==> config.mk <==
export PLATFORM = ihp-sg13g2
export DESIGN_NAME = retire_trace_fifo
export DESIGN_NICKNAME = d
export VERILOG_FILES = /design/src/rtl/retire_trace_fifo.sv
export SDC_FILE = /design/constraint.sdc
export NUM_CORES = 1
export LEC_CHECK = 0
export BUFFER_PORTS_ARGS = -buffer_cell sg13g2_buf_2
export CELL_PAD_IN_SITES_DETAIL_PLACEMENT = 1
export CELL_PAD_IN_SITES_GLOBAL_PLACEMENT = 1
export CORE_UTILIZATION = 38
export DETAILED_ROUTE_END_ITERATION = 10
export PLACE_DENSITY_LB_ADDON = 0.1
export SLEW_MARGIN = 20
export SYNTH_ARGS = -nofsm -noshare
export SYNTH_HDL_FRONTEND = slang
export SYNTH_SLANG_ARGS = --single-unit
==> constraint.sdc <==
create_clock -name clk -period 1.6 [get_ports clk]
set_clock_uncertainty 0.05 [all_clocks]
set_input_delay 0.16 -clock clk [delete_from_list [all_inputs] [get_ports clk]]
set_output_delay 0.16 -clock clk [all_outputs]
set_load 0.005 [all_outputs]
==> src/rtl/retire_trace_fifo.sv <==
// retire_trace_fifo: first-word-fall-through FIFO of W-stage retire records {pc, addr, data}
// Define RETIRE_TRACE_DROPCNT_EN to add a saturating drop_cnt output.
module retire_trace_fifo #(
  parameter int DEPTH = 16,
  parameter int AW    = 4
) (
  input  logic          clk,
  input  logic          reset,
  input  logic          wb_en,
  input  logic [31:0]   wb_pc,
  input  logic [4:0]    wb_addr,
  input  logic [31:0]   wb_data,
  output logic          out_valid,
  input  logic          out_ready,
  output logic [31:0]   out_pc,
  output logic [4:0]    out_addr,
  output logic [31:0]   out_data,
  output logic [AW:0]   count,
`ifdef RETIRE_TRACE_DROPCNT_EN
  output logic [15:0]   drop_cnt,
`endif
  output logic          overflow,
  input  logic          clr_ovf
);
  logic [68:0] r_mem [DEPTH];
  logic [AW-1:0] r_wr, r_rd;
  logic [AW:0] r_count;
  logic r_ovf;
  logic w_push, w_pop, w_full, w_acc, w_drop, w_ne;
  logic [68:0] w_head;
  always_comb begin
    w_ne   = r_count != '0;
    w_full = r_count == (AW+1)'(DEPTH);
    w_push = wb_en && (wb_addr != 5'd0);
    w_pop  = w_ne && out_ready;
    // a pop on the same edge frees the slot the full-FIFO push needs
    w_acc  = w_push && (!w_full || w_pop);
    w_drop = w_push && w_full && !w_pop;
    w_head = w_ne ? r_mem[r_rd] : '0;
  end
  assign out_valid = w_ne;
  assign out_pc    = w_head[68:37];
  assign out_addr  = w_head[36:32];
  assign out_data  = w_head[31:0];
  assign count     = r_count;
  assign overflow  = r_ovf;
  always_ff @(posedge clk)
    if (w_acc) r_mem[r_wr] <= {wb_pc, wb_addr, wb_data};
  always_ff @(posedge clk or posedge reset)
    if (reset) begin
      r_wr    <= '0;
      r_rd    <= '0;
      r_count <= '0;
      r_ovf   <= 1'b0;
    end else begin
      if (w_acc) r_wr <= r_wr + AW'(1);
      if (w_pop) r_rd <= r_rd + AW'(1);
      if (w_acc && !w_pop) r_count <= r_count + (AW+1)'(1);
      else if (!w_acc && w_pop) r_count <= r_count - (AW+1)'(1);
      r_ovf <= w_drop ? 1'b1 : clr_ovf ? 1'b0 : r_ovf;
    end
`ifdef RETIRE_TRACE_DROPCNT_EN
  logic [15:0] r_drop;
  assign drop_cnt = r_drop;
  always_ff @(posedge clk or posedge reset)
    if (reset) r_drop <= '0;
    else if (w_drop) r_drop <= clr_ovf ? 16'd1 : (r_drop == 16'hFFFF) ? r_drop : r_drop + 16'd1;
    else if (clr_ovf) r_drop <= '0;
`endif
endmodule
## Word level (Yosys, flattened, before mapping)

Memory sizes are Yosys's and may differ from the RTL's.
Index checks and enable logic that the tools add are counted.

| cells by class | value |
|---|---|
| $add $sub $neg | 4 |
| multipliers | 0 |
| divide/modulo/power cells | 0 |
| $lt $le $gt $ge | 0 |
| equal/unequal tests | 1 |
| shifts and indexed selects | 0 |
| multiplexer cells | 7 |
| bitwise logic cells | 0 |
| reduce and logical (&&, ||, !) cells | 15 |

Operators by type and width:

| cell | number |
|---|---|
| $mux 69 | 1 |
| $mux 5 | 2 |
| $reduce_bool 5->1 | 2 |
| $add 4x1->4 const B | 2 |
| $logic_and 1x1->1 | 7 |
| $add 5x1->5 const B | 1 |
| $eq 5x5->1 const B | 1 |
| $sub 5x1->5 const B | 1 |
| $mux 1 | 4 |
| $reduce_bool 2->1 | 2 |
| $logic_not 1->1 | 3 |
| $logic_or 1x1->1 | 1 |

| word-level totals | value |
|---|---|
| register bits | 14 |
| latch bits | 0 |
| memory bits (writable) | 1104 |
| ROM bits | 0 |
| input bits | 74 |
| output and inout bits | 76 |
| word-level logic and storage cells | 32 |
| memories kept | 1 |

Memories:

| name | words | width | read ports | clocked after Yosys merged registers in | write ports | line | source |
|---|---|---|---|---|---|---|---|
| r_mem | 16 | 69 | 1 | 0 | 1 | 25 | `logic [68:0] r_mem [DEPTH];` |

## Longest topological paths before layout

Gate-level depths: netlist of run 1.

| logic depth | value |
|---|---|
| word-level depth | 8 |
| gate-level depth with buffers | 11 |

## Worst setup path after synthesis of run 1

No wires, ideal clock.

| timing | value |
|---|---|
| path kind | register to register |
| start point | reg r_count[4], in the netlist count[4] |
| end point | mem r_mem[15][58] |
| library setup time | 0.118 ns |
| arrival time | 1.342 ns |
| path slack | 0.091 ns |
| stages on the path, launching flop included | 12 |
| period minus slack after synthesis | 1.509 ns |
| path through | dfrbpq_1 buf_8 nor2b_2 a221oi_1 buf_4 and3_2 buf_8 nand3_1 buf_8 buf_16 buf_16 mux2_1 |

| on the way | value |
|---|---|
| word-level cells in the longest chain between the ends | 6 |
| elaborated cells between the ends (all ways) | 8 |
| classes of those cells | eq/ne (1); mux (2); reduce/logical (5) |

RTL lines:

| element | line | source |
|---|---|---|
| start: declaration | 27 | `logic [AW:0] r_count;` |
| start signal: assignment | 58 | `if (w_acc && !w_pop) r_count <= r_count + (AW+1)'(1);` |
| start signal: assignment | 59 | `else if (!w_acc && w_pop) r_count <= r_count - (AW+1)'(1);` |
| $eq 5x5->1 or $reduce_bool 5->1 (tied branches) | 33, 32 |  |
| $logic_not 1->1 or $logic_and 1x1->1 (tied branches) | 37, 35 |  |
| $logic_or 1x1->1 * | 37 | `w_acc = w_push && (!w_full \|\| w_pop);` |
| $logic_and 1x1->1 * | 37 |  |
| $mux 1 * | 48 | `if (w_acc) r_mem[r_wr] <= {wb_pc, wb_addr, wb_data};` |
| $mux 1 (implied by the code) * | 48 |  |
| end: declaration | 25 |  |

Every way passes the cells marked *; elsewhere a longest branch is shown, timed or not.

## Worst setup path after layout of run 1

| timing | value |
|---|---|
| start point | reg r_rd[0] |
| end point | out out_pc[1] |

| on the way | value |
|---|---|
| word-level cells in the longest chain between the ends | 2 |

RTL lines:

| element | line | source |
|---|---|---|
| start: declaration | 26 | `logic [AW-1:0] r_wr, r_rd;` |
| start signal: assignment | 57 | `if (w_pop) r_rd <= r_rd + AW'(1);` |
| $mem_v2 16x69 | - |  |
| $mux 69 | 39 | `w_head = w_ne ? r_mem[r_rd] : '0;` |
| end: declaration | 15 | `output logic [31:0] out_pc,` |

Every way passes these cells.

==> flow_summary.ini, run 1 <==
[placement]
portBuffers = 149
hpwl_um = 138000
routabilityCongestion = 0.458
dp.cells = 4888

[synthesis]
ys_types = 29
synth_seq_area_share = 0.569
ys_seq_elements = 1118
synth_area_mm2 = 0.0962
avgSynthCellArea_um2 = 28.4
postSynthCellCount = 3392
ys_warn_count = 1

[clocking]
path_clk_slew_ps = 30
cts_inserted_buffers = 189
cts_sinks = 1118
tritoncts = built
clock_latency_ps = 430
h-tree-depth = 5
ctsLongestPathBuffers = 4
root_buffer = buf_16

[cells_and_area]
area_delta_synth_final_pct = 31.8
num_antenna_cells = 0
final_cells = 5276
drive_above_1_share = 0.182
layout_commonest_cell = mux2_1
final_cell_mix = mux2_1, dfrbpq_1, tiehi
nNetsFinal = 5339

[worst_setup_path]
arrival_ps = 1710
reg2reg_depth = 11
crit_required_ps = 1390
crit_top_cell = buf_16
worstPathCellList = buf_16 -> buf_8 -> buf_16 -> mux4_1 -> mux2_1 -> nor2_2 -> a21oi_2 -> buf_4 -> and2_1 -> buf_2
end_kind = output port
cp-start-kind = flip-flop
slowest_stage = dfrbpq_2
max_stage_delay_ps = 270
crit_type = reg2out
critPathMaxFanout = 7

[global_route]
antenna_found_initial = 1
grt_use_total = 0.0836
grt_pass1_wl_um = 279000
grt_max_degree = 17
grt_pass1_vias = 34800
gr-total-overflow = 0

[status]
status = finished, violations left
violations = max-fanout violations, negative setup slack

[power]
vdd_drop_max_mv = 15.3
power_density_mw_per_mm2 = 1020
p_leak_nw = 8550
p_total_mw = 130

[timing]
rsz0062_at_grt = yes
maxSlewHeadroom = 0.867
timing.final.ws_setup_ps = -324
fin_hold_ws_ps = 119
drv_fanout = 1
min_period_over_period = 1.20
drv_slew = 0
finalSetupViolCount = 1070
tightest_slew_ps = 334
min_period_ps = 1920
hold_viol = 0
setup_tns_ps = -111640
fmax_mhz = 520

[route]
viasPerCell = 5.70
vias = 30100
wirelength_um = 190000
drtIter0Drc = 878
ant_nets = 0
wl_per_cell_um = 35.9
dr.pass1.iters = 4
drc = 0

[floorplan]
die_w_um = 538
fp-row-count = 132
core_mm2 = 0.251
die_area_mm2 = 0.290
fp.dieH_um = 538
start_util = 0.384
nWellTaps = 0
io_pins = 150

[worst_hold_path]
min_path_type = in2reg
hold_path_depth = 5

[run]
max-cap-violations = 0
==> worst max-delay path: cells and delay by family, from the launching register on <==
family	cells	cell delay (ps)
simple gates	2	140
compound gates	1	40
mux	2	340
buf+inv	5	490
flops	1	270
==> kinds of logic (layout without fill, tap and decap cells) <==
family | count (synthesis) | in the layout | share of synthesized area
compound gates | 153 | 153 | 0.0148
xor+xnor | 11 | 11 | 0.00166
buf+inv | 403 | 1184 | 0.0607
flops | 1118 | 1118 | 0.569
mux | 1449 | 1449 | 0.331
other cells | 1 | 1104 | 0.0000754
simple gates | 257 | 257 | 0.0230
==> cells in the mapped netlist <==
| master | number | area share |
|---|---|---|
| a21o_1 | 3 | 0.00040 |
| a21oi_1 | 142 | 0.013 |
| a221oi_1 | 4 | 0.00060 |
| and2_1 | 74 | 0.0070 |
| and3_1 | 2 | 0.00026 |
| and3_2 | 1 | 0.00013 |
| and4_1 | 1 | 0.00015 |
| buf_1 | 184 | 0.014 |
| buf_16 | 23 | 0.011 |
| buf_2 | 68 | 0.0064 |
| buf_4 | 7 | 0.0011 |
| buf_8 | 115 | 0.028 |
| dfrbpq_1 | 1118 | 0.57 |
| inv_1 | 6 | 0.00034 |
| mux2_1 | 1173 | 0.22 |
| mux4_1 | 276 | 0.11 |
| nand2_1 | 18 | 0.0014 |
| nand3_1 | 7 | 0.00066 |
| nor2_1 | 73 | 0.0055 |
| nor2b_1 | 75 | 0.0071 |
| nor2b_2 | 1 | 0.00013 |
| nor3_2 | 1 | 0.00017 |
| nor4_1 | 2 | 0.00023 |
| nor4_2 | 1 | 0.00023 |
| o21ai_1 | 4 | 0.00038 |
| or4_1 | 1 | 0.00015 |
| tiehi | 1 | 0.000075 |
| xnor2_1 | 8 | 0.0012 |
| xor2_1 | 3 | 0.00045 |
==> routing by layer <==
metal / global-route usage / routed length (µm)
Metal5: 0 / 0
Metal4: 0 / 667
Metal3: 0.149 / 90700
Metal2: 0.188 / 98300
==> cell type report <==
cell class / instances / area (µm²)
tie: 1104 / 8010
clock inverter: 1 / 7.26
clock buffer: 201 / 9120
fill: 14300 / 124000
multi-input combinational: 1870 / 36200
inverter: 6 / 34.5
sequential: 1118 / 54800
timing repair buffer: 976 / 18600
==> sequential cells by signal, summed over array words and instances (netlist names) <==
| name | count |
|---|---|
| r_mem | 1104 |
| r_rd | 4 |
| r_wr | 4 |
| overflow | 1 |
| count | 5 |
==> worst paths after layout <==
path,start,slack (ps),to
max reg2reg,count[0]$_DFFE_PP0P_,-270,r_mem[15][13]$_DFFE_PP_
max,r_rd[0]$_DFFE_PP0P_,-320,out_pc[1]
min in group asynchronous,reset,470,count[1]$_DFFE_PP0P_
max in group asynchronous,reset,890,r_rd[2]$_DFFE_PP0P_
min reg2reg,overflow$_DFFE_PP0P_,240,overflow$_DFFE_PP0P_
min,out_ready,120,overflow$_DFFE_PP0P_
==> power breakdown <==
group | internal, mW | switching (mW)
clock | 18.3 | 8.97
combinational | 26.9 | 14.4
sequential | 56.5 | 4.61
==> repair_timing <==
item | 4_1_cts | 5_1_grt
pin swaps | 29 | 43
endpoints found under the hold margin | 705 | 0
setup endpoints to repair | 1173 | 1164
gates resized for setup | 396 | 240
setup buffers | 61 | 67
hold buffers | 71 | 0
==> per-stage QoR <==
stage	setup WS (ps)	instance area, µm²	utilization
detailed placement	-459	109000	0.434
global route	-545	127000	0.506
CTS	-491	123000	0.492
floorplan	90.6	104000	-
finish	-324	127000	0.506
global placement	-356	109000	0.434
(Power assumes the default switching activity.)
==> run 2, diff against run 1 <==
HOLD_SLACK_MARGIN = 0.15   (was unset)
==> flow_summary.ini, run 2 (synthesized netlist as in run 1, its figures left out) <==
[status]
status = finished, violations left
violations = max-fanout violations, negative setup slack

[cells_and_area]
nNetsFinal = 5354
final_cell_mix = mux2_1, dfrbpq_1, tiehi
layout_commonest_cell = mux2_1
top_register = r_mem
area_delta_synth_final_pct = 32.2
largest_reg_flops = 1104
num_antenna_cells = 0
final_cells = 5291
design_area_mm2 = 0.127
drive_above_1_share = 0.183

[power]
power_density_mw_per_mm2 = 1020
p_leak_nw = 8530
vdd_drop_max_mv = 15.4
p_total_mw = 130

[route]
ant_nets = 0
wirelength_um = 190000
vias = 30100
dr.pass1.iters = 7
dr_wl_metal3_um = 90900
wl_per_cell_um = 35.9
drc = 0
wl_metal2_um = 97700
drtIter0Drc = 856
routed.top_layer = Metal4
routed-wl-metal4_um = 1580
viasPerCell = 5.68

[timing]
drv_fanout = 1
min_period_over_period = 1.21
finalSetupViolCount = 952
maxSlewHeadroom = 0.863
drv_slew = 0
fmax_mhz = 517
fin_hold_ws_ps = 264
rsz0062_at_grt = yes
timing.final.ws_setup_ps = -335
min_period_ps = 1940
tightest_slew_ps = 344
hold_viol = 0

[worst_setup_path]
arrival_ps = 1730
critPathMaxFanout = 7
crit_required_ps = 1390
cp-start-kind = flip-flop
crit_type = reg2out
end_kind = output port

[floorplan]
die_w_um = 538
fp.dieH_um = 538
core_mm2 = 0.251
io_pins = 150
fp-row-count = 132
start_util = 0.384
nWellTaps = 0
die_area_mm2 = 0.290

[run]
max-cap-violations = 0

[global_route]
grt_max_degree = 17
antenna_found_initial = 1
grt_pass1_wl_um = 280000
grt_use_total = 0.0838
gr-total-overflow = 0
grt_pass1_vias = 34900

[clocking]
ctsLongestPathBuffers = 4
clock_latency_ps = 430
root_buffer = buf_16
tritoncts = built
cts_sinks = 1118
path_clk_slew_ps = 30
cts_inserted_buffers = 189
h-tree-depth = 5

[placement]
portBuffers = 149
dp.cells = 4888
hpwl_um = 138000
dpl_cell_area_mm2 = 0.109
routabilityCongestion = 0.458

[worst_hold_path]
min_path_type = reg2reg
-- run 2: changes by cell type in the layout (fill, tap and decap cells not counted) --
cell	change
buf_1	-4
buf_4	-1
buf_2	+2
buf_16	+4
dlygate4sd3_1	+14
-- run 2: per-layer routing --
layer   vias up  global-route usage
Metal1    16300                   -
Metal2    13700               0.189
Metal3       96               0.149
Metal4        0                   0
Metal5        -                   0
-- run 2: metrics by stage --
| stage | setup WS, ps | TNS [ps] | utilization |
|---|---|---|---|
| 3_3_place_gp | -356 | -250440 | 0.434 |
| 5_1_grt | -544 | -194370 | 0.507 |
| 6_report | -335 | -88920 | 0.507 |
| 2_1_floorplan | 90.6 | 0 | - |
| 4_1_cts | -491 | -80830 | 0.493 |
| 3_5_place_dp | -459 | -233410 | 0.434 |
-- run 2: timing repair --
item,CTS,global route
setup buffers,61,68
hold endpoints to repair,1025,0
resized for setup,396,252
pin swaps,29,43
endpoints found under the setup margin,1173,1164
hold buffers,85,0
-- run 2: layout make-up --
cell class / instances / area, µm²
fillers: 14300 / 124000
flip-flops and latches: 1118 / 54800
multi-input cells: 1870 / 36200
repair buffers: 991 / 19000
clock buffers: 201 / 9120
tie cells: 1104 / 8010
inverters: 6 / 34.5
clock inverters: 1 / 7.26
-- run 2: path summary, 6_finish.rpt --
path / depth (start not counted) / slack (ps) / start / to
worst min-delay path: 1 / 260 / r_mem[0][30]$_DFFE_PP_ / r_mem[0][30]$_DFFE_PP_
min in group asynchronous: 3 / 460 / reset / count[1]$_DFFE_PP0P_
worst max-delay path: 10 / -340 / r_rd[0]$_DFFE_PP0P_ / out_pc[1]
worst max register to register: 11 / -270 / count[2]$_DFFE_PP0P_ / r_mem[15][0]$_DFFE_PP_
max in group asynchronous: 4 / 890 / reset / r_wr[2]$_DFFE_PP0P_
worst min register to register: 1 / 260 / r_mem[0][30]$_DFFE_PP_ / r_mem[0][30]$_DFFE_PP_
-- run 2: power by group --
part,internal [mW],switching [mW]
Sequential,56.5,4.61
Clock,18.3,8.95
Combinational,27.0,14.5
Total,102,28.0
-- run 2: worst max-delay path, cell delays in order, from the launching register on --
cell and delay [ps]:
dfrbpq_2 270, buf_16 130, buf_2 80, buf_8 80, mux4_1 230, mux2_1 130, nor2_2 60, a21oi_2 40
buf_4 110, and2_1 80, buf_2 70
==> run 3, diff against run 2 <==
CORE_MARGIN = 25   (was unset)
CORE_UTILIZATION = 35   (was 38)
==> flow_summary.ini, run 3 (synthesized netlist as in run 1, its figures left out) <==
[power]
p_switching_mw = 28.8
p_clk_frac = 0.208
p_leak_nw = 9900
vdd_drop_max_mv = 42.9
seqPwrFrac = 0.463
p_total_mw = 132
combPwrFrac = 0.329
internal_power_mw = 103
swShare = 0.219
power_density_mw_per_mm2 = 1030

[timing]
drv_fanout = 1
tightest_slew_ps = 345
setup_tns_ps = -53420
hold_viol = 0
min_period_ps = 1890
fin_hold_ws_ps = 247
min_period_over_period = 1.18
drv_slew = 0
fmax_mhz = 530
rsz0062_at_grt = yes
finalSetupViolCount = 915
maxSlewHeadroom = 0.862
timing.final.ws_setup_ps = -286

[cells_and_area]
final_cell_mix = mux2_1, dfrbpq_1, tiehi
final_cells = 5324
area_delta_synth_final_pct = 33.5
num_antenna_cells = 0
drive_above_1_share = 0.195
nNetsFinal = 5387
layout_commonest_cell = mux2_1
top_register = r_mem
largest_reg_flops = 1104

[global_route]
grt_pass1_wl_um = 284000
grt_use_total = 0.0754
top_usage_layer = Metal2
metal2_usage = 0.172
antenna_found_initial = 1
grt_util_metal4 = 0
grt_max_degree = 17
gr-total-overflow = 0
grt_pass1_vias = 34800
use_metal3 = 0.132

[clocking]
ctsLongestPathBuffers = 4
clock_latency_ps = 440
cts_sinks = 1118
tritoncts = built
root_buffer = buf_16
cts_inserted_buffers = 189
path_clk_slew_ps = 30
h-tree-depth = 5

[worst_setup_path]
crit_required_ps = 1390
end_kind = output port
slowest_stage = dfrbpq_2
r2r_start = count[0]$_DFFE_PP0P_
worstPathCellList = buf_16 -> buf_8 -> buf_8 -> mux4_1 -> mux2_1 -> nor2_1 -> a21oi_1 -> buf_2 -> and2_1 -> buf_2
cp-start-kind = flip-flop
crit_type = reg2out
critPathLaunch = r_rd[0]$_DFFE_PP0P_
critPathMaxFanout = 8
arrival_ps = 1680
max_stage_delay_ps = 220

[route]
drc = 0
viasPerCell = 5.68
vias = 30200
dr.pass1.iters = 4
ant_nets = 0
drtIter0Drc = 866
wirelength_um = 195000
wl_per_cell_um = 36.7

[worst_hold_path]
min_path_type = reg2reg
worstHoldStart = overflow$_DFFE_PP0P_

[floorplan]
nWellTaps = 0
core_mm2 = 0.273
die_area_mm2 = 0.330
start_util = 0.352
die_w_um = 574
io_pins = 150
fp-row-count = 138
fp.dieH_um = 574

[placement]
routabilityCongestion = 0.473
dp.cells = 4872
hpwl_um = 142000
place_ws_ps = -353
portBuffers = 149

[status]
status = finished, violations left
violations = max-fanout violations, negative setup slack

[run]
max-cap-violations = 0
run 3: cell count changes in the layout (fill, tap and decap cells not counted), moves of 3 or more:
| cell | previous run | this run |
|---|---|---|
| mux2_2 | 4 | 16 |
| buf_4 | 35 | 30 |
| nor2b_1 | 67 | 54 |
| dlygate4sd3_1 | 85 | 92 |
| buf_2 | 202 | 217 |
| a21oi_2 | 67 | 100 |
| buf_8 | 162 | 136 |
| nor2_1 | 18 | 15 |
| a21oi_1 | 75 | 42 |
| nor2b_2 | 9 | 22 |
| buf_16 | 404 | 435 |
| nor2_2 | 55 | 58 |
| mux2_1 | 1169 | 1157 |
| buf_1 | 304 | 315 |
run 3: what timing repair did:
action | 4_1_cts | 5_1_grt
endpoints found under the hold margin | 1077 | 6
setup buffers | 56 | 113
endpoints found under the setup margin | 677 | 1001
pin swaps | 59 | 37
hold buffers | 90 | 3
resized for setup | 310 | 379
run 3: per-layer routing:
| metal | routed length, µm | share of wire |
|---|---|---|
| Metal5 | 13 | 0.000067 |
| Metal3 | 92300 | 0.47 |
| Metal4 | 461 | 0.0024 |
| Metal2 | 103000 | 0.53 |
run 3: cell type report:
type                            instances  area, µm²
Clock buffer                          201       9120
Sequential cell                      1118      54800
Inverter                                6       38.1
Tie cell                             1104       8010
Fill cell                           16000     145000
Multi-Input combinational cell       1870      36500
Timing Repair Buffer                 1024      20000
Clock inverter                          1       7.26
run 3: metrics by stage:
stage	util	area (µm²)
2_1_floorplan	-	104000
3_3_place_gp	0.400	109000
3_5_place_dp	0.400	109000
4_1_cts	0.451	123000
5_1_grt	0.470	128000
6_report	0.470	128000
run 3: final timing paths:
kind	endpoint	slack, ps	depth (start not counted)
worst max-delay path	out_data[24]	-290	10
worst min-delay path	overflow$_DFFE_PP0P_	250	2
worst max register to register	r_mem[4][29]$_DFFE_PP_	-90	12
worst min register to register	overflow$_DFFE_PP0P_	250	2
max in group asynchronous	overflow$_DFFE_PP0P_	690	4
min in group asynchronous	r_rd[0]$_DFFE_PP0P_	560	3
run 3: worst max-delay path: cells and delay by family (launching register included):
family | cells | cell delay [ps]
multiplexers | 2 | 350
AND/OR/NAND/NOR | 2 | 140
AO/OA/AOI/OAI | 1 | 40
flip-flops | 1 | 220
buffers and inverters | 5 | 480
run 3: power groups by stage:
stage	clock network, mW	registers, mW	logic [mW]
2_1_floorplan	0	59.5	26.7
3_3_place_gp	0	61.4	37.3
3_5_place_dp	0	61.5	37.5
4_1_cts	27.8	61.2	41.1
5_1_grt	28.9	62.2	47.0
6_report	27.4	61.0	43.4
